This run uses the IHP SG13G2 PDK with a modified .lib file. The gates' delay, capacitance and power values were changed, so the results differ from those of the original IHP SG13G2. The other PDK files (.lef, .gds, wire RC) are unchanged.

--- config.mk ---
export PLATFORM = ihp-sg13g2
export DESIGN_NAME = mem_arbiter
export DESIGN_NICKNAME = d
export VERILOG_FILES = /design/src/rtl/mem_arbiter_pkg.sv /design/src/rtl/mem_arbiter_rr_pick.sv /design/src/rtl/mem_arbiter.sv
export SDC_FILE = /design/constraint.sdc
export NUM_CORES = 1
export LEC_CHECK = 0
export BUFFER_PORTS_ARGS = -buffer_cell sg13g2_buf_2
export CAP_MARGIN = 20
export CORE_MARGIN = 20
export CORE_UTILIZATION = 40
export DETAILED_ROUTE_END_ITERATION = 7
export GPL_TIMING_DRIVEN = 0
export LIB_FILES = /design/modified/sg13g2_stdcell_typ_1p20V_25C.lib
export PLACE_DENSITY = 0.68
export SKIP_LAST_GASP = 1
export SLEW_MARGIN = 15
export SYNTH_ARGS = -nofsm -noshare
export SYNTH_HDL_FRONTEND = slang
export SYNTH_HIERARCHICAL = 1
export SYNTH_SLANG_ARGS = --single-unit
--- constraint.sdc ---
create_clock -name clk -period 1.2 [get_ports clk]
set_input_delay 0.06 -clock clk [delete_from_list [all_inputs] [get_ports clk]]
set_output_delay 0.06 -clock clk [all_outputs]
set_load 0.01 [all_outputs]
--- src/rtl/mem_arbiter_pkg.sv ---
// Shared constants for the memory arbiter: memory_unit func codes and widths,
// plus the arbiter FSM state encoding.
package mem_arbiter_pkg;

  // memory_unit command port widths
  localparam int MEM_ADDR_W = 10;
  localparam int MEM_DATA_W = 64;

  // memory_unit func encodings
  localparam logic [1:0] FUNC_GET_CONTENTS = 2'd0;
  localparam logic [1:0] FUNC_SET_CONTENTS = 2'd1;
  localparam logic [1:0] FUNC_GET_FREE     = 2'd2;

  // Arbiter FSM states
  typedef enum logic [2:0] {
    ST_IDLE  = 3'd0,
    ST_ISSUE = 3'd1,
    ST_BLANK = 3'd2,
    ST_BUSY  = 3'd3,
    ST_RESP  = 3'd4,
    ST_HANG  = 3'd5
  } arb_state_e;

endpackage

--- src/rtl/mem_arbiter_rr_pick.sv ---
// Combinational round-robin picker: returns the first set request strictly
// after ptr_i, wrapping around to ptr_i itself last.
module rr_pick #(
  parameter int N  = 3,
  parameter int IW = $clog2(N)
) (
  input  logic [N-1:0]  req_i,
  input  logic [IW-1:0] ptr_i,
  output logic          found_o,
  output logic [IW-1:0] idx_o
);

  // Two passes: indices above the pointer first, then the wrapped range.
  always_comb begin
    found_o = 1'b0;
    idx_o   = '0;
    for (int i = 0; i < N; i++) begin
      if (!found_o && req_i[i] && (IW'(i) > ptr_i)) begin
        found_o = 1'b1;
        idx_o   = IW'(i);
      end
    end
    for (int i = 0; i < N; i++) begin
      if (!found_o && req_i[i] && (IW'(i) <= ptr_i)) begin
        found_o = 1'b1;
        idx_o   = IW'(i);
      end
    end
  end

endmodule

--- src/rtl/mem_arbiter.sv ---
// Round-robin arbiter sharing one memory_unit command port among N requesters.
// Every output is a flop; the FSM walks IDLE->ISSUE->BLANK->BUSY->RESP and
// parks in HANG if the memory unit never returns ready.
// Handshake: a requester holds req_valid and its fields stable until its
// one-cycle rsp_valid pulse; towards memory, mem_execute pulses once while
// mem_is_ready is high and the command fields then stay frozen until the
// next grant.
module mem_arbiter
  import mem_arbiter_pkg::*;
#(
  parameter int N       = 3,
  parameter int ADDR_W  = MEM_ADDR_W,
  parameter int DATA_W  = MEM_DATA_W,
  parameter int TIMEOUT = 1023
) (
  input  logic                  clk,
  input  logic                  rst,
  input  logic [N-1:0]          req_valid,
  input  logic [2*N-1:0]        req_func,
  input  logic [ADDR_W*N-1:0]   req_addr,
  input  logic [DATA_W*N-1:0]   req_wdata,
  output logic [N-1:0]          rsp_valid,
  output logic [DATA_W-1:0]     rsp_rdata,
  output logic [ADDR_W-1:0]     rsp_free_addr,
  output logic [$clog2(N)-1:0]  grant_id,
  output logic                  busy,
  output logic                  hang,
  output logic [1:0]            mem_func,
  output logic                  mem_execute,
  output logic [ADDR_W-1:0]     mem_address,
  output logic [DATA_W-1:0]     mem_write_data,
  input  logic                  mem_is_ready,
  input  logic [DATA_W-1:0]     mem_read_data,
  input  logic [ADDR_W-1:0]     mem_free_addr
);

  localparam int IW = $clog2(N);
  localparam int CW = $clog2(TIMEOUT + 1);

  // Per-requester views of the flattened request buses
  logic [1:0]        func_a  [N];
  logic [ADDR_W-1:0] addr_a  [N];
  logic [DATA_W-1:0] wdata_a [N];

  for (genvar g = 0; g < N; g++) begin : g_unpack
    assign func_a[g]  = req_func[2*g +: 2];
    assign addr_a[g]  = req_addr[ADDR_W*g +: ADDR_W];
    assign wdata_a[g] = req_wdata[DATA_W*g +: DATA_W];
  end

  arb_state_e        state_q, state_d;
  logic [IW-1:0]     ptr_q, ptr_d;
  logic [IW-1:0]     grant_q, grant_d;
  logic [1:0]        func_q, func_d;
  logic [ADDR_W-1:0] addr_q, addr_d;
  logic [DATA_W-1:0] wdata_q, wdata_d;
  logic              exec_q, exec_d;
  logic              busy_q, busy_d;
  logic              hang_q, hang_d;
  logic [N-1:0]      rsp_valid_q, rsp_valid_d;
  logic [DATA_W-1:0] rdata_q, rdata_d;
  logic [ADDR_W-1:0] free_q, free_d;
  logic [CW-1:0]     wd_q, wd_d;

  logic              pick_found;
  logic [IW-1:0]     pick_idx;

  rr_pick #(.N(N), .IW(IW)) u_pick (
    .req_i   (req_valid),
    .ptr_i   (ptr_q),
    .found_o (pick_found),
    .idx_o   (pick_idx)
  );

  // Next-state, command latch, response capture and watchdog
  always_comb begin
    state_d = state_q;
    ptr_d   = ptr_q;
    grant_d = grant_q;
    func_d  = func_q;
    addr_d  = addr_q;
    wdata_d = wdata_q;
    hang_d  = hang_q;
    rdata_d = rdata_q;
    free_d  = free_q;
    wd_d    = wd_q;
    case (state_q)
      ST_IDLE: begin
        if (mem_is_ready && pick_found) begin
          grant_d = pick_idx;
          ptr_d   = pick_idx;
          func_d  = func_a[pick_idx];
          addr_d  = addr_a[pick_idx];
          wdata_d = wdata_a[pick_idx];
          state_d = ST_ISSUE;
        end
      end
      ST_ISSUE: state_d = ST_BLANK;
      // Memory ready is still falling here, so it is not looked at.
      ST_BLANK: state_d = ST_BUSY;
      ST_BUSY: begin
        if (mem_is_ready) begin
          rdata_d = mem_read_data;
          free_d  = mem_free_addr;
          state_d = ST_RESP;
        end else if (wd_q == CW'(TIMEOUT - 1)) begin
          hang_d  = 1'b1;
          state_d = ST_HANG;
        end else begin
          wd_d = wd_q + CW'(1);
        end
      end
      ST_RESP: begin
        wd_d    = '0;
        state_d = ST_IDLE;
      end
      ST_HANG: state_d = ST_HANG;
      default: state_d = ST_IDLE;
    endcase
    // Pulse-style outputs are decoded from the next state so they register
    exec_d      = (state_d == ST_ISSUE);
    busy_d      = (state_d != ST_IDLE);
    rsp_valid_d = (state_d == ST_RESP) ? (N'(1) << grant_q) : '0;
  end

  // State and output registers, async active-low clear
  always_ff @(posedge clk or negedge rst) begin
    if (!rst) begin
      state_q     <= ST_IDLE;
      ptr_q       <= IW'(N - 1);
      grant_q     <= '0;
      func_q      <= '0;
      addr_q      <= '0;
      wdata_q     <= '0;
      exec_q      <= 1'b0;
      busy_q      <= 1'b0;
      hang_q      <= 1'b0;
      rsp_valid_q <= '0;
      rdata_q     <= '0;
      free_q      <= '0;
      wd_q        <= '0;
    end else begin
      state_q     <= state_d;
      ptr_q       <= ptr_d;
      grant_q     <= grant_d;
      func_q      <= func_d;
      addr_q      <= addr_d;
      wdata_q     <= wdata_d;
      exec_q      <= exec_d;
      busy_q      <= busy_d;
      hang_q      <= hang_d;
      rsp_valid_q <= rsp_valid_d;
      rdata_q     <= rdata_d;
      free_q      <= free_d;
      wd_q        <= wd_d;
    end
  end

  assign rsp_valid      = rsp_valid_q;
  assign rsp_rdata      = rdata_q;
  assign rsp_free_addr  = free_q;
  assign grant_id       = grant_q;
  assign busy           = busy_q;
  assign hang           = hang_q;
  assign mem_func       = func_q;
  assign mem_execute    = exec_q;
  assign mem_address    = addr_q;
  assign mem_write_data = wdata_q;

endmodule

--- ihp-sg13g2_excerpts/config.mk ---
# Some lines of ihp-sg13g2/config.mk
# The design's config.mk overrides what is set with ?=.
export DONT_USE_CELLS += \
sg13g2_lgcp_1 \
sg13g2_sighold \
sg13g2_slgcp_1 \
sg13g2_dfrbp_2
export MIN_ROUTING_LAYER    ?= Metal2
export MAX_ROUTING_LAYER    ?= Metal5
--- ihp-sg13g2_excerpts/tech.lef ---
# Some lines of ihp-sg13g2/lef/sg13g2_tech.lef
LAYER Metal2
  TYPE ROUTING ;
  DIRECTION VERTICAL ;
  PITCH 0.48 ;
  WIDTH 0.20 ;
END Metal2
LAYER Metal3
  TYPE ROUTING ;
  DIRECTION HORIZONTAL ;
  PITCH 0.42 ;
  WIDTH 0.20 ;
END Metal3
LAYER Metal4
  TYPE ROUTING ;
  DIRECTION VERTICAL ;
  PITCH 0.48 ;
  WIDTH 0.20 ;
END Metal4
LAYER Metal5
  TYPE ROUTING ;
  DIRECTION HORIZONTAL ;
  PITCH 0.42 ;
  WIDTH 0.20 ;
END Metal5
# Some lines of ihp-sg13g2/lef/sg13g2_stdcell.lef
SITE CoreSite
  CLASS CORE ;
  SIZE 0.48 BY 3.78 ;
END CoreSite
--- ihp-sg13g2_excerpts/setRC.tcl ---
# Some lines of ihp-sg13g2/setRC.tcl
# kohm/um and pF/um, for estimates until the routed wires are extracted.
set_layer_rc -layer Metal2 -resistance 2.53519E-03 -capacitance 1.69121E-04
set_layer_rc -layer Metal3 -resistance 1.54329E-03 -capacitance 1.82832E-04
set_layer_rc -layer Metal4 -resistance 6.31424E-04 -capacitance 1.66454E-04
set_layer_rc -layer Metal5 -resistance 6.84051E-04 -capacitance 8.57431E-05
set_wire_rc -signal -resistance 2.07259E-03 -capacitance 1.73072E-04
set_wire_rc -clock -resistance 2.48603E-03 -capacitance 1.44812E-04
--- ihp-sg13g2_excerpts/modified/cells.lib ---
/* modified .lib: these are not the original PDK's values */
/* An excerpt, not the whole library; the values are the modified ones that the flow read. Cells:
   for some kinds of gate, the type with the most total area after synthesis (run 1). It also covers
   part of the worst setup path after synthesis (run 1). Some of that path's arcs have their delay
   table, with only the index points near the path's slews and loads. Where several tables fit an
   arc's edges, the slowest sets its delay; tables that set no delay on this path are left out.
   Further tables are examples, with their first few index points only. Other cells, attributes and
   tables are omitted. */
/* /design/modified/sg13g2_stdcell_typ_1p20V_25C.lib (modified) */
library (sg13g2_stdcell_typ_1p20V_25C) {
  delay_model : table_lookup;
  capacitive_load_unit (1,pf);
  leakage_power_unit : "1pW";
  time_unit : "1ns";
  voltage_unit : "1V";
  nom_voltage : 1.2;
  power_lut_template (POWER_7x7ds1) {
    variable_1 : input_transition_time;
    variable_2 : total_output_net_capacitance;
  }
  lu_table_template (TIMING_DELAY_7x7ds1) {
    variable_1 : input_net_transition;
    variable_2 : total_output_net_capacitance;
  }
  power_lut_template (passive_POWER_7x1ds1) {
    variable_1 : input_transition_time;
  }
  cell (sg13g2_a22oi_1) {
    area : 10.8486;
    cell_leakage_power : 108.315;
    pin (Y) {
      direction : "output";
      function : "!((A1*A2)+(B1*B2))";
      timing () {
        related_pin : "B1";
        timing_sense : negative_unate;
        timing_type : combinational;
        when : "(A1 * !A2)";
        cell_rise (TIMING_DELAY_7x7ds1) {
          index_1 ("0.0186, 0.0966");
          index_2 ("0.001, 0.0234");
          values ( \
            "0.0364878, 0.121142", \
            "0.0560599, 0.144145" \
          );
        }
      }
      internal_power () {
        related_pin : "B2";
        rise_power (POWER_7x7ds1) {
          index_1 ("0.0186, 0.0966, 0.174");
          index_2 ("0.001, 0.0234");
          values ( \
            "0.00169018, 0.00184978", \
            "0.00151722, 0.00170209", \
            "0.00155145, 0.00168941" \
          );
        }
      }
    }
    pin (A1) {
      direction : "input";
      capacitance : 0.00437609;
    }
    pin (A2) {
      direction : "input";
      capacitance : 0.00436492;
    }
    pin (B1) {
      direction : "input";
      capacitance : 0.0042834;
    }
    pin (B2) {
      direction : "input";
      capacitance : 0.0042517;
    }
  }
  cell (sg13g2_and2_1) {
    area : 9.072;
    cell_leakage_power : 140.362;
    pin (X) {
      direction : "output";
      function : "(A*B)";
      timing () {
        related_pin : "B";
        timing_sense : positive_unate;
        timing_type : combinational;
        cell_rise (TIMING_DELAY_7x7ds1) {
          index_1 ("0.0186, 0.0966");
          index_2 ("0.001, 0.0234");
          values ( \
            "0.04181, 0.0824271", \
            "0.0600514, 0.101134" \
          );
        }
      }
    }
    pin (A) {
      direction : "input";
      capacitance : 0.00300022;
    }
    pin (B) {
      direction : "input";
      capacitance : 0.00299262;
    }
  }
  cell (sg13g2_buf_4) {
    area : 14.5152;
    pin (X) {
      direction : "output";
      function : "A";
      timing () {
        related_pin : "A";
        timing_sense : positive_unate;
        timing_type : combinational;
        cell_rise (TIMING_DELAY_7x7ds1) {
          index_1 ("0.0186, 0.0966");
          index_2 ("0.001, 0.0936, 0.156");
          values ( \
            "0.0644851, 0.13329, 0.17335", \
            "0.102431, 0.172312, 0.212164" \
          );
        }
      }
    }
    pin (A) {
      direction : "input";
      capacitance : 0.00362811;
    }
  }
  cell (sg13g2_buf_8) {
    area : 23.5872;
    cell_leakage_power : 914.351;
    pin (X) {
      direction : "output";
      function : "A";
    }
    pin (A) {
      direction : "input";
      capacitance : 0.00839446;
    }
  }
  cell (sg13g2_dfrbpq_1) {
    area : 48.9888;
    cell_leakage_power : 433.939;
    pin (Q) {
      direction : "output";
      function : "IQ";
      timing () {
        related_pin : "CLK";
        timing_sense : non_unate;
        timing_type : rising_edge;
        cell_fall (TIMING_DELAY_7x7ds1) {
          index_1 ("0.0186, 0.0966");
          index_2 ("0.001, 0.0234");
          values ( \
            "0.0971996, 0.131744", \
            "0.120893, 0.155517" \
          );
        }
      }
    }
    pin (CLK) {
      direction : "input";
      capacitance : 0.00265889;
      internal_power () {
        rise_power (passive_POWER_7x1ds1) {
          index_1 ("0.0186, 0.0966, 0.174");
          values ( \
            "0.0106049, 0.0102341, 0.0102594" \
          );
        }
      }
    }
    pin (D) {
      direction : "input";
      capacitance : 0.00136284;
    }
    pin (RESET_B) {
      direction : "input";
      capacitance : 0.00488319;
    }
    ff (IQ,IQN) {
      clear : "RESET_B'";
      clocked_on : "CLK";
      next_state : "D";
    }
  }
  cell (sg13g2_inv_1) {
    area : 5.4432;
    cell_leakage_power : 42.8422;
    pin (Y) {
      direction : "output";
      function : "!(A)";
      timing () {
        related_pin : "A";
        timing_sense : negative_unate;
        timing_type : combinational;
        cell_rise (TIMING_DELAY_7x7ds1) {
          index_1 ("0.0186, 0.0966");
          index_2 ("0.001, 0.0234");
          values ( \
            "0.0125445, 0.0517871", \
            "0.0242984, 0.0777012" \
          );
        }
      }
    }
    pin (A) {
      direction : "input";
      capacitance : 0.00361299;
    }
  }
  cell (sg13g2_mux2_1) {
    area : 18.144;
    cell_leakage_power : 157.657;
    pin (X) {
      direction : "output";
      function : "(!S*A0)+(S*A1)";
      timing () {
        related_pin : "S";
        timing_sense : negative_unate;
        timing_type : combinational;
        when : "(A0 * !A1)";
        cell_fall (TIMING_DELAY_7x7ds1) {
          index_1 ("0.0186, 0.0966, 0.174");
          index_2 ("0.001, 0.0234, 0.039");
          values ( \
            "0.127518, 0.188309, 0.221546", \
            "0.158233, 0.218957, 0.252306", \
            "0.177805, 0.238421, 0.271907" \
          );
        }
      }
      internal_power () {
        related_pin : "S";
        rise_power (POWER_7x7ds1) {
          index_1 ("0.0186, 0.0966");
          index_2 ("0.001, 0.0234");
          values ( \
            "0.00762449, 0.00794419", \
            "0.00754776, 0.00785125" \
          );
        }
      }
    }
    pin (A0) {
      direction : "input";
      capacitance : 0.00305861;
    }
    pin (A1) {
      direction : "input";
      capacitance : 0.00317307;
    }
    pin (S) {
      direction : "input";
      capacitance : 0.00555534;
    }
  }
  cell (sg13g2_nand2_1) {
    area : 7.2576;
    cell_leakage_power : 49.5598;
    pin (Y) {
      direction : "output";
      function : "!(A*B)";
      timing () {
        related_pin : "A";
        timing_sense : negative_unate;
        timing_type : combinational;
        cell_rise (TIMING_DELAY_7x7ds1) {
          index_1 ("0.0186, 0.0966, 0.174");
          index_2 ("0.001, 0.0234, 0.039");
          values ( \
            "0.0204462, 0.0781743, 0.117086", \
            "0.039335, 0.116562, 0.156862", \
            "0.0487614, 0.146977, 0.192091" \
          );
        }
      }
    }
    pin (A) {
      direction : "input";
      capacitance : 0.00398258;
    }
    pin (B) {
      direction : "input";
      capacitance : 0.00410981;
    }
  }
  cell (sg13g2_nor2_1) {
    area : 7.2576;
    cell_leakage_power : 58.0465;
    pin (Y) {
      direction : "output";
      function : "!(A+B)";
    }
    pin (A) {
      direction : "input";
      capacitance : 0.00282783;
    }
    pin (B) {
      direction : "input";
      capacitance : 0.00271473;
    }
  }
  cell (sg13g2_nor2b_1) {
    area : 9.072;
    pin (Y) {
      direction : "output";
      function : "!(A+!B_N)";
      timing () {
        related_pin : "A";
        timing_sense : negative_unate;
        timing_type : combinational;
        cell_fall (TIMING_DELAY_7x7ds1) {
          index_1 ("0.0186, 0.0966");
          index_2 ("0.001, 0.0234");
          values ( \
            "0.0203344, 0.0685526", \
            "0.0400637, 0.111403" \
          );
        }
      }
    }
    pin (A) {
      direction : "input";
      capacitance : 0.00271884;
    }
    pin (B_N) {
      direction : "input";
      capacitance : 0.00210731;
    }
  }
  cell (sg13g2_o21ai_1) {
    area : 9.072;
    cell_leakage_power : 98.7792;
    pin (Y) {
      direction : "output";
      function : "!((A1+A2)*B1)";
      timing () {
        related_pin : "A2";
        timing_sense : negative_unate;
        timing_type : combinational;
        cell_rise (TIMING_DELAY_7x7ds1) {
          index_1 ("0.0186, 0.0966");
          index_2 ("0.001, 0.0234");
          values ( \
            "0.0321661, 0.119", \
            "0.0483436, 0.138596" \
          );
        }
      }
    }
    pin (A1) {
      direction : "input";
      capacitance : 0.00316926;
    }
    pin (A2) {
      direction : "input";
      capacitance : 0.00314016;
    }
    pin (B1) {
      direction : "input";
      capacitance : 0.00301705;
    }
  }
  cell (sg13g2_or2_1) {
    area : 9.072;
    cell_leakage_power : 137.874;
    pin (X) {
      direction : "output";
      function : "(A+B)";
      timing () {
        related_pin : "A";
        timing_sense : positive_unate;
        timing_type : combinational;
        cell_rise (TIMING_DELAY_7x7ds1) {
          index_1 ("0.0186, 0.0966, 0.174");
          index_2 ("0.001, 0.0234, 0.039");
          values ( \
            "0.028747, 0.0623939, 0.0845447", \
            "0.0477005, 0.0816143, 0.103792", \
            "0.0599235, 0.0942806, 0.116438" \
          );
        }
      }
    }
    pin (A) {
      direction : "input";
      capacitance : 0.00320937;
    }
    pin (B) {
      direction : "input";
      capacitance : 0.00298626;
    }
  }
  cell (sg13g2_xnor2_1) {
    area : 14.5152;
    cell_leakage_power : 206.453;
    pin (Y) {
      direction : "output";
      function : "!(A^B)";
      timing () {
        related_pin : "A";
        timing_sense : non_unate;
        timing_type : combinational;
        cell_rise (TIMING_DELAY_7x7ds1) {
          index_1 ("0.0186, 0.0966, 0.174");
          index_2 ("0.001, 0.0234");
          values ( \
            "0.0500444, 0.171502", \
            "0.0753828, 0.201096", \
            "0.0911234, 0.226658" \
          );
        }
      }
    }
    pin (A) {
      direction : "input";
      capacitance : 0.00640884;
    }
    pin (B) {
      direction : "input";
      capacitance : 0.00580067;
    }
  }
}
# results with the modified .lib
-- Cells and area after synthesis (run 1), for the excerpt's cell types
- instances and area (cell type ; count ; area (sq um)):
    dfrbpq_1 ; 172 ; 8426.1
    mux2_1 ; 152 ; 2757.9
    a22oi_1 ; 79 ; 857.0
    nor2_1 ; 87 ; 631.4
    buf_8 ; 11 ; 259.5
    buf_4 ; 14 ; 203.2
    o21ai_1 ; 9 ; 81.6
    xnor2_1 ; 4 ; 58.1
    nand2_1 ; 7 ; 50.8
    inv_1 ; 9 ; 49.0
    and2_1 ; 5 ; 45.4
    or2_1 ; 5 ; 45.4
    nor2b_1 ; 4 ; 36.3
    types not in the excerpt (18) ; 147 ; 1565.8
    total ; 705 ; 15067.4

-- Worst setup path after synthesis (run 1), arc by arc
OpenSTA, ideal clock, no wires.
- kind: register to register
- clock arrival at the launching flip-flop: 0.0000 ns
- arc by arc (cell type ; pins ; edge in and out ; input transition (ns) ; load capacitance (pF) ; arc delay (ns) ; arrival at the output (ns)):
    dfrbpq_1 ; CLK -> Q ; rise -> fall ; 0.0000 ; 0.0064 ; 0.0999 ; 0.0999
    inv_1 ; A -> Y ; fall -> rise ; 0.0189 ; 0.0137 ; 0.0349 ; 0.1348
    nor2b_1 ; A -> Y ; rise -> fall ; 0.0383 ; 0.0030 ; 0.0301 ; 0.1649
    o21ai_1 ; A2 -> Y ; fall -> rise ; 0.0216 ; 0.0031 ; 0.0408 ; 0.2056
    and2_1 ; B -> X ; rise -> rise ; 0.0371 ; 0.0026 ; 0.0491 ; 0.2547
    buf_2 ; A -> X ; rise -> rise ; 0.0150 ; 0.0159 ; 0.0702 ; 0.3249
    buf_4 ; A -> X ; rise -> rise ; 0.0399 ; 0.0506 ; 0.1118 ; 0.4367
    buf_4 ; A -> X ; rise -> rise ; 0.0607 ; 0.0561 ; 0.1262 ; 0.5630
    mux2_1 ; S -> X ; rise -> fall ; 0.0658 ; 0.0041 ; 0.1545 ; 0.7174
    a22oi_1 ; B1 -> Y ; fall -> rise ; 0.0348 ; 0.0044 ; 0.0534 ; 0.7708
    a21oi_1 ; A2 -> Y ; rise -> fall ; 0.0541 ; 0.0014 ; 0.0374 ; 0.8082
- data arrival time: 0.8082 ns
- data required time: 1.1243 ns
- path slack: 0.3161 ns

# results with the modified .lib
==> out/results.txt, run 1 <==
maxcap violations: 0
Area Overhead vs Synth: 73.9%
Hold Violations, Final: 0
# DRC: 0
worst-case clock buffer depth: 3
starting DRC count in detailed routing: 857
Min-Delay Path Class: input pin to flip-flop
Tapcells: 0
CP Data Required Time: 1.45 ns
routed len/inst: 37.7 um
Mapped Cells: 705
critical path type: flip-flop to flip-flop
Syn Nets: 1013
Max Fclk: 846 MHz
status: finished, violations left
final setup vio count: 0
syn avg cell area: 21.4 um2
largest net degree at the start of global routing: 17
post-synthesis sequential area ratio: 55.9%
Tmin final: 1.18 ns
clk slew on worst S/H paths: 0.03 ns
most frequent cell after synthesis: dfrbpq_1
CTS tree: built
slew margin rel.: 89.5%
Inserted Diodes: 0
placer congestion estimate: 0.625
failing checks: max-fanout violations
max-slew violations: 0
CP Max Fanout: 6
R2R Path Start: ptr_q[1]$_DFFE_PN1P_
register area: 8430 um2
synth cell count leaders: dfrbpq_1 (172), mux2_1 (152), nor2_1 (87)
via count: 9745
Final period util: 98.5%
die area: 54800 um2
post-DP HPWL: 39.3 mm
Routed Antenna Nets: 0
worst hold slack: 0.0123 ns
worst setup path startpoint: ptr_q[1]$_DFFE_PN1P_
first-pass GRT wire length: 82.6 mm
post-DR vias/cell: 6.15
Tot GR Track Use: 13.7%
ranking of synthesized cells by area: dfrbpq_1 (56%), mux2_1 (18%), a22oi_1 (5.7%)
initial antenna violation count: 0
Die Y: 234 um
Remaining Overflow, GRT: 0
Fillers: 1440
First-pass DRT Iterations: 5
worst hold path cell count: 4
input/output buffers: 464
Setup Skew: 0.00856 ns
nets: 1883
setup tns final: 0 ns
Reg-to-Reg End: mem_address[5]$_DFFE_PN0P_
synth warn: 4
number of global-route vias before repair: 9775
multi-input combinational cell area: 5660 um2
maximum vdd drop: 12.1 mV
RSZ-0062 raised after global routing: true
reg2reg setup slack: 0.02 ns
cts bufs inserted: 49
share of layout cells above drive strength 1: 38.9%
ys flop type: dfrbpq_1
Leak Pwr: 1160 nW
total clock sinks: 172
Startpoint Class: flip-flop
critical path arrival: 1.43 ns
number of H-tree levels: 5
Initial Util: 41.1%
top-area cell type share of the netlist area: 55.9%
PwrDens: 553 nW/um2
Die Span X: 234 um
max-fanout violation count: 1
synthesized area: 15100 um2
Worst setup EP type: flip-flop
clock latency on the worst-skew pair: 0.33 ns
Reg2Reg Depth: 9
final WL: 59.7 mm
CTS root buf: buf_8
Synth area leader: dfrbpq_1
Distinct cells, synth: 31
Slew @ Worst Pin: 0.262 ns
Core ar.: 36700 um2
num rows: 50
capture point of the worst path: mem_address[5]$_DFFE_PN0P_
Yosys reg bits: 172
io pins: 466
## per-stage QoR
step	utilization, %	instance area, um2	std cells	setup slack, ns	power (W)
after floorplan	-	15100	705	0.316	0.00802
after global placement	52.6	19300	1169	-0.813	0.00859
after detailed placement	54.2	19900	1249	-0.590	0.00862
after CTS	70.6	25900	1572	0.0251	0.0144
after global routing	71.5	26200	1585	-0.0166	0.0149
final	71.5	26200	1585	0.0181	0.0145
## repair_timing
action / in CTS / in global routing
pin swaps: 1 / 2
resized for setup: 37 / 28
setup endpoints to repair: 98 / 64
endpoints found under the hold margin: 160 / 13
hold buffers: 263 / 13
setup buffers: 0 / 0
## area by class of cell
cell class | instances | area share (%)
repair buffers | 820 | 36.2
flip-flops and latches | 172 | 32.2
multi-input cells | 463 | 21.6
clock buffers | 61 | 6.16
plain buffers | 60 | 3.71
inverters | 9 | 0.194
## worst min-delay path by stage
| stage | slack [ns] | to | start |
|---|---|---|---|
| 2_1_floorplan | 0.12 | busy$_DFF_PN0_ | rst |
| 3_3_place_gp | 0.17 | hang$_DFFE_PN0P_ | hang$_DFFE_PN0P_ |
| 3_5_place_dp | 0.17 | hang$_DFFE_PN0P_ | hang$_DFFE_PN0P_ |
| 4_1_cts | -0.01 | mem_write_data[56]$_DFFE_PN0P_ | req_wdata[56] |
| 5_1_grt | 0.006 | mem_write_data[10]$_DFFE_PN0P_ | req_wdata[10] |
| 6_report | 0.01 | mem_write_data[29]$_DFFE_PN0P_ | req_wdata[93] |
## registers in the layout, summed over array words and instances, names as in the netlist
signal / flops
wd_q: 10
mem_func: 2
grant_id: 1
rsp_free_addr: 10
rsp_rdata: 64
ptr_q: 2
busy: 1
mem_address: 10
mem_execute: 1
mem_write_data: 64
hang: 1
rsp_valid: 3
state_q: 3
## kinds of logic (layout without fill, tap and decap cells)
logic type	count (synthesis)	count (layout)	share of synthesized area, %
buf+inv	70	950	6.59
xor+xnor	4	4	0.385
simple gates	135	135	7.49
mux	152	152	18.3
flops	172	172	55.9
compound gates	172	172	11.3
## power breakdown
| group | internal [W] | switching, W | total, W |
|---|---|---|---|
| combinational | 0.000910 | 0.000657 | 0.00157 |
| sequential | 0.00755 | 0.0000566 | 0.00760 |
| clock | 0.00343 | 0.00188 | 0.00531 |
| total | 0.0119 | 0.00259 | 0.0145 |
## metal layers
metal   global-route usage (%)  vias to the layer above  wire length, um
Metal5                       0                        -                7
Metal4                    1.46                        6             5220
Metal3                    18.3                      629            22600
Metal2                    37.3                     4679            31900
Metal1                       -                     4431                -
## critical path, cell delays in order (launching register included)
cell           delay (ns)
dfrbpq_1             0.11
inv_1                0.04
nor2b_1              0.03
o21ai_1              0.04
and2_2               0.11
buf_2                0.11
mux2_1               0.16
dlygate4sd3_1        0.38
a22oi_1              0.07
a21oi_1              0.04
## cell usage in the layout (no fill, tap or decap), drive strengths merged
| cell type | instances |
|---|---|
| buf | 665 |
| or4 | 1 |
| or3 | 3 |
| nand3b | 2 |
| dfrbpq | 172 |
| nand3 | 4 |
| inv | 9 |
| dlygate4sd2 | 1 |
| a21oi | 83 |
| and3 | 2 |
| nor2b | 4 |
| xnor2 | 4 |
| nor2 | 88 |
| and2 | 5 |
| nor3 | 6 |
| nand2 | 8 |
| or2 | 5 |
| mux2 | 152 |
| o21ai | 9 |
| a22oi | 79 |
| nor4 | 5 |
| a21o | 1 |
| nand2b | 2 |
| dlygate4sd3 | 275 |
No activity file was read; power rests on OpenSTA's default activity.
==> run 2: changes to the inputs <==
MAX_ROUTING_LAYER = Metal4   (was not set)
# results with the modified .lib
==> run 2 against run 1 <==
Compared with the run above:
- clock skew is 0.00097 ns lower
- cell count about the same
- total power about the same
- cell area unchanged
- the flow still finishes with violations (max-fanout violations)
==> out/results.txt, run 2 (synthesis gave the netlist of run 1 again) <==
post-DR vias/cell: 6.19 (was 6.15)
Slew @ Worst Pin: 0.262 ns (about the same)
io pins: 466 (unchanged)
critical path arrival: 1.44 ns (was 1.43 ns)
Hold Violations, Final: 0 (unchanged)
initial antenna violation count: 0 (unchanged)
Max Fclk: 844 MHz (was 846 MHz)
First-pass DRT Iterations: 5 (unchanged)
starting DRC count in detailed routing: 801 (was 857)
setup ws final: 0.0145 ns (was 0.0181 ns)
setup tns final: 0 ns (unchanged)
Worst setup EP type: flip-flop (unchanged)
Core ar.: 36700 um2 (unchanged)
Initial Util: 41.1% (unchanged)
dpl cell area: 19900 um2 (unchanged)
Hold Startpoint: req_wdata[34] (was req_wdata[93])
PnR Total Power: 0.0145 W (about the same)
Startpoint Class: flip-flop (unchanged)
P_sw: 0.00259 W (about the same)
die area: 54800 um2 (unchanged)
post-DP HPWL: 39.3 mm (unchanged)
Area Overhead vs Synth: 73.9% (unchanged)
Remaining Overflow, GRT: 0 (unchanged)
status: finished, violations left (unchanged)
CTS root buf: buf_8 (unchanged)
RSZ-0062 raised after global routing: true (unchanged)
slew margin rel.: 89.5% (about the same)
Sw Share: 17.9% (about the same)
final setup vio count: 0 (unchanged)
# DRC: 0 (unchanged)
worst setup path startpoint: ptr_q[1]$_DFFE_PN1P_ (unchanged)
Setup Skew: 0.00759 ns (was 0.00856 ns)
Setup WS pre-CTS: -0.590 ns (unchanged)
Tmin final: 1.19 ns (was 1.18 ns)
clk slew on worst S/H paths: 0.03 ns (about the same)
Leak Pwr: 1160 nW (about the same)
Inserted Diodes: 0 (unchanged)
commonest non-fill, non-tap cells in the layout: buf_2 (513), dlygate4sd3_1 (274), dfrbpq_1 (172), mux2_1 (152), nor2_1 (87) (was buf_2 (513), dlygate4sd3_1 (275), dfrbpq_1 (172), mux2_1 (152), nor2_1 (87))
max-fanout violation count: 1 (unchanged)
maxcap violations: 0 (unchanged)
CP Max Fanout: 6 (unchanged)
Tapcells: 0 (unchanged)
input/output buffers: 464 (unchanged)
clock latency on the worst-skew pair: 0.33 ns (about the same)
worst-case clock buffer depth: 3 (unchanged)
Seq pwr share: 52.5% (about the same)
Setup Fix Bufs, Post-CTS: 0 (unchanged)
Routed Antenna Nets: 0 (unchanged)
R2R Path Start: ptr_q[1]$_DFFE_PN1P_ (unchanged)
failing checks: max-fanout violations (unchanged)
total clock sinks: 172 (unchanged)
largest net degree at the start of global routing: 17 (unchanged)
share of layout cells above drive strength 1: 39.0% (was 38.9%)
Min-Delay Path Class: input pin to flip-flop (unchanged)
max-slew violations: 0 (unchanged)
num rows: 50 (unchanged)
Tot GR Track Use: 19.0% (was 13.7%)
number of H-tree levels: 5 (unchanged)
first-pass GRT wire length: 82.8 mm (was 82.6 mm)
Die Y: 234 um (unchanged)
Final period util: 98.8% (was 98.5%)
design area: 26200 um2 (unchanged)
maximum vdd drop: 12.1 mV (about the same)
combinational fraction of design power: 10.8% (about the same)
Clk pwr share: 36.7% (about the same)
PwrDens: 553 nW/um2 (about the same)
CTS tree: built (unchanged)
Die Span X: 234 um (unchanged)
routed len/inst: 37.7 um (about the same)
placer congestion estimate: 0.789 (was 0.625)
via count: 9798 (was 9745)
critical path type: flip-flop to flip-flop (unchanged)
worst hold slack: 0.00204 ns (was 0.0123 ns)
cts bufs inserted: 49 (unchanged)
CP Data Required Time: 1.45 ns (about the same)
Int Pwr: 0.0119 W (about the same)
nets: 1882 (was 1883)
final WL: 59.8 mm (was 59.7 mm)
number of global-route vias before repair: 9842 (was 9775)
commonest non-fill, non-tap cell in the layout: buf_2 (unchanged)
run 2: cell types whose count changed in the layout (fill, tap and decap cells not counted):
cell / previous run / this run
dlygate4sd3_1: 275 / 274
buf_8: 52 / 53
buf_1: 57 / 56
run 2: final timing paths:
check	endpoint	depth (start not counted)	slack [ns]
setup / recovery	mem_address[5]$_DFFE_PN0P_	9	0.01
min in group asynchronous	mem_write_data[61]$_DFFE_PN0P_	3	0.18
max in group asynchronous	mem_write_data[26]$_DFFE_PN0P_	5	0.43
hold / removal	mem_write_data[34]$_DFFE_PN0P_	4	0.002
setup reg to reg	mem_address[5]$_DFFE_PN0P_	9	0.01
hold reg to reg	hang$_DFFE_PN0P_	1	0.18
run 2: power groups by stage:
stage               logic [W]  registers [W]  clock network [W]
floorplan            0.000349        0.00767                  0
global placement     0.000914        0.00768                  0
detailed placement   0.000971        0.00765                  0
CTS                   0.00145        0.00759            0.00535
global route          0.00165        0.00761            0.00564
finish                0.00157        0.00760            0.00531
run 2: routing by layer:
metal	global-route usage, %	routed length (um)	up-vias
Metal3	18.4	22700	585
Metal1	-	-	4432
Metal5	-	0	-
Metal4	1.54	4780	0
Metal2	37.2	32300	4781
run 2: worst max-delay path: stages, from the launching register on:
cell and delay, ns:
dfrbpq_1 0.11, inv_1 0.04, nor2b_1 0.03, o21ai_1 0.04
and2_2 0.11, buf_2 0.11, mux2_1 0.16, dlygate4sd3_1 0.38
a22oi_1 0.08, a21oi_1 0.04
run 2: area by class of cell:
type,instances,area (um2)
fill,1436,10400
sequential,172,8430
inverter,9,50.8
timing repair buffer,819,9470
clock buffer,61,1610
multi-input combinational,463,5660
buffer,60,989
run 2: stage by stage:
stage,instances,util (%)
floorplan,705,-
global placement,1169,52.6
detailed placement,1249,54.2
CTS,1572,70.6
global route,1584,71.5
finish,1584,71.5
run 2: repair_timing:
item                       in CTS  in global routing
setup endpoints to repair      98                 66
pin swaps                       1                  2
hold endpoints to repair      160                 13
resized for setup              37                 30
hold buffers                  263                 13
==> run 3: changes to the inputs <==
ABC_AREA = 1   (was not set)
BUFFER_PORTS_ARGS = -buffer_cell sg13g2_buf_4   (was -buffer_cell sg13g2_buf_2)
PLACE_DENSITY = 0.67   (was 0.68)
# results with the modified .lib
==> run 3 against run 2 <==
Compared with the run above:
- the run still ends with max-fanout violations unresolved
- die area up 6.0%
- register-to-register slack about the same
- largest power group unchanged
- clock power up 2%
- critical path type unchanged
- largest cell class unchanged
- global-route usage up 2.2 points
- synthesized cell count up 38%
- cell area up 18%
- clock-buffer cell count unchanged
- setup slack better by 0.012 ns
- hold slack better by 0.0032 ns
==> out/results.txt, run 3 <==
# DRC: 0 (unchanged)
Routed Antenna Nets: 0 (unchanged)
Yosys reg bits: 172 (unchanged)
Slew @ Worst Pin: 0.236 ns (was 0.262 ns)
Reg2Reg Depth: 18 (was 9)
final WL: 72.4 mm (was 59.8 mm)
Die Y: 241 um (was 234 um)
starting DRC count in detailed routing: 1018 (was 801)
CTS root buf: buf_8 (unchanged)
Reg-to-Reg End: rsp_rdata[62]$_DFFE_PN0P_ (was mem_address[5]$_DFFE_PN0P_)
Inserted Diodes: 0 (unchanged)
Distinct cells, synth: 24 (was 31)
Initial Util: 41.0% (was 41.1%)
worst setup path startpoint: ptr_q[1]$_DFFE_PN1P_ (unchanged)
via count: 11700 (was 9798)
cts bufs inserted: 49 (unchanged)
capture point of the worst path: rsp_rdata[62]$_DFFE_PN0P_ (was mem_address[5]$_DFFE_PN0P_)
worst hold path cell count: 4 (unchanged)
commonest non-fill, non-tap cells in the layout: buf_4 (486), dlygate4sd3_1 (292), o21ai_1 (258), dfrbpq_1 (171), inv_1 (97) (was buf_2 (513), dlygate4sd3_1 (274), dfrbpq_1 (172), mux2_1 (152), nor2_1 (87))
largest net degree at the start of global routing: 17 (unchanged)
post-synthesis sequential area ratio: 52.1% (was 55.9%)
Tapcells: 0 (unchanged)
critical path arrival: 1.43 ns (was 1.44 ns)
worst-case clock buffer depth: 3 (unchanged)
Worst setup EP type: flip-flop (unchanged)
share of layout cells above drive strength 1: 34.9% (was 39.0%)
post-DR vias/cell: 6.14 (was 6.19)
Remaining Overflow, GRT: 0 (unchanged)
io pins: 466 (unchanged)
setup tns final: 0 ns (unchanged)
Leak Pwr: 1140 nW (was 1160 nW)
syn avg cell area: 16.6 um2 (was 21.4 um2)
Startpoint Class: flip-flop (unchanged)
placer congestion estimate: 0.821 (was 0.789)
Die Span X: 241 um (was 234 um)
Hold Violations, Final: 0 (unchanged)
total clock sinks: 172 (unchanged)
num rows: 52 (was 50)
max-fanout violation count: 1 (unchanged)
status: finished, violations left (unchanged)
Final period util: 97.8% (was 98.8%)
RSZ-0062 raised after global routing: true (unchanged)
synth cell count leaders: o21ai_1 (258), dfrbpq_1 (172), inv_1 (99) (was dfrbpq_1 (172), mux2_1 (152), nor2_1 (87))
first-pass GRT wire length: 98.9 mm (was 82.8 mm)
maximum vdd drop: 18.1 mV (was 12.1 mV)
number of H-tree levels: 5 (unchanged)
initial antenna violation count: 0 (unchanged)
routed len/inst: 38.1 um (was 37.7 um)
synth warn: 4 (unchanged)
PwrDens: 936 nW/um2 (was 553 nW/um2)
CP Max Fanout: 8 (was 6)
R2R Path Start: ptr_q[1]$_DFFE_PN1P_ (unchanged)
CTS tree: built (unchanged)
ranking of synthesized cells by area: dfrbpq_1 (52%), o21ai_1 (14%), mux2_1 (8.5%) (was dfrbpq_1 (56%), mux2_1 (18%), a22oi_1 (5.7%))
Syn Nets: 1282 (was 1013)
Fillers: 1357 (was 1436)
design area: 31000 um2 (was 26200 um2)
top-area cell type share of the netlist area: 52.1% (was 55.9%)
Tmin final: 1.17 ns (was 1.19 ns)
number of global-route vias before repair: 11900 (was 9842)
input/output buffers: 465 (was 464)
reg2reg setup slack: 0.03 ns (was 0.01 ns)
dpl cell area: 23600 um2 (was 19900 um2)
Mapped Cells: 974 (was 705)
nets: 2200 (was 1882)
Synth area leader: dfrbpq_1 (unchanged)
critical path type: flip-flop to flip-flop (unchanged)
Core ar.: 39400 um2 (was 36700 um2)
failing checks: max-fanout violations (unchanged)
synthesized area: 16200 um2 (was 15100 um2)
clk slew on worst S/H paths: 0.02 ns (was 0.03 ns)
ys flop type: dfrbpq_1 (unchanged)
post-DP HPWL: 46.2 mm (was 39.3 mm)
slew margin rel.: 90.6% (was 89.5%)
clock latency on the worst-skew pair: 0.34 ns (was 0.33 ns)
Tot GR Track Use: 21.2% (was 19.0%)
commonest non-fill, non-tap cell in the layout: buf_4 (was buf_2)
CP Data Required Time: 1.45 ns (about the same)
final setup vio count: 0 (unchanged)
Area Overhead vs Synth: 91.6% (was 73.9%)
Max Fclk: 852 MHz (was 844 MHz)
most frequent cell after synthesis: o21ai_1 (was dfrbpq_1)
Setup Skew: 0.0150 ns (was 0.00759 ns)
maxcap violations: 0 (unchanged)
Min-Delay Path Class: input pin to flip-flop (unchanged)
First-pass DRT Iterations: 5 (unchanged)
max-slew violations: 0 (unchanged)
die area: 58100 um2 (was 54800 um2)
[run 3: cell count changes after synthesis, moves of 9 or more]
| cell | before | now |
|---|---|---|
| inv_1 | 9 | 99 |
| nand2_2 | 1 | 17 |
| buf_1 | 15 | 25 |
| a21oi_1 | 83 | 5 |
| nand3_1 | 4 | 83 |
| buf_4 | 14 | 4 |
| mux2_1 | 152 | 76 |
| buf_2 | 16 | 25 |
| nand2_1 | 7 | 77 |
| o21ai_1 | 9 | 258 |
| a22oi_1 | 79 | 0 |
[run 3: logic make-up (layout without fill, tap and decap cells)]
| group | after synthesis | in the layout | share of synthesized area (%) |
|---|---|---|---|
| buffers and inverters | 176 | 1104 | 9.77 |
| DFF | 172 | 172 | 52.1 |
| muxes | 76 | 76 | 8.53 |
| and+or+nand+nor | 285 | 285 | 14.6 |
| AOI/OAI and AO/OA | 265 | 265 | 14.9 |
[run 3: stage by stage]
step / setup slack (ns) / power, W / std cells / utilization, % / hold slack (ns)
finish: 0.0268 / 0.0290 / 1902 / 78.5 / 0.00520
global route: -0.0460 / 0.0301 / 1902 / 78.5 / 0.0110
CTS: 0.00234 / 0.0276 / 1893 / 76.9 / 0.0000387
detailed placement: -0.666 / 0.0214 / 1537 / 59.9 / 0.167
global placement: -0.0304 / 0.0209 / 1439 / 58.1 / 0.167
floorplan: 0.192 / 0.0161 / 974 / - / 0.119
[run 3: repair_timing]
item / CTS / global route
hold buffers: 292 / 0
pin swaps: 4 / 17
resized for setup: 72 / 78
setup endpoints to repair: 164 / 142
setup buffers: 6 / 9
hold endpoints to repair: 153 / 0
[run 3: critical path: stages (launching register included)]
cell and delay [ns]:
dfrbpq_1 0.11, inv_2 0.03, inv_4 0.02, and3_1 0.07, o21ai_1 0.04, or2_1 0.06
or2_1 0.07, nand2_2 0.03, nor2_2 0.05, nor2_2 0.06, and3_2 0.10, buf_16 0.07
buf_16 0.06, buf_16 0.07, buf_16 0.06, buf_16 0.06, buf_8 0.06, nand2_2 0.04
o21ai_1 0.02
[run 3: worst min-delay path by stage]
stage                                      to  slack [ns]           startpoint
2_1_floorplan                  busy$_DFF_PN0_        0.12                  rst
3_3_place_gp              wd_q[9]$_DFFE_PN0P_        0.17  wd_q[9]$_DFFE_PN0P_
3_5_place_dp              wd_q[4]$_DFFE_PN0P_        0.17  wd_q[4]$_DFFE_PN0P_
4_1_cts        mem_write_data[22]$_DFFE_PN0P_     0.00004        req_wdata[86]
5_1_grt        mem_write_data[19]$_DFFE_PN0P_        0.01        req_wdata[19]
6_report       mem_write_data[46]$_DFFE_PN0P_       0.005        req_wdata[46]
[run 3: area by class of cell]
class | count | area (um2) | area share [%]
inverter | 104 | 586 | 1.89
clock buffer | 61 | 1610 | 5.21
sequential | 172 | 8430 | 27.2
timing repair buffer | 870 | 13100 | 42.4
buffer | 69 | 1030 | 3.32
multi-input combinational | 626 | 6180 | 19.9
[run 3: power by group]
part	total, W	switching [W]	internal [W]
sequential	0.0122	0.00117	0.0110
combinational	0.0114	0.00599	0.00541
clock	0.00541	0.00197	0.00344
[run 3: routing by layer]
metal | GRT usage [%] | wire, um
Metal5 | - | 0
Metal4 | 2.03 | 5900
Metal3 | 24.9 | 33200
Metal2 | 35.6 | 33400
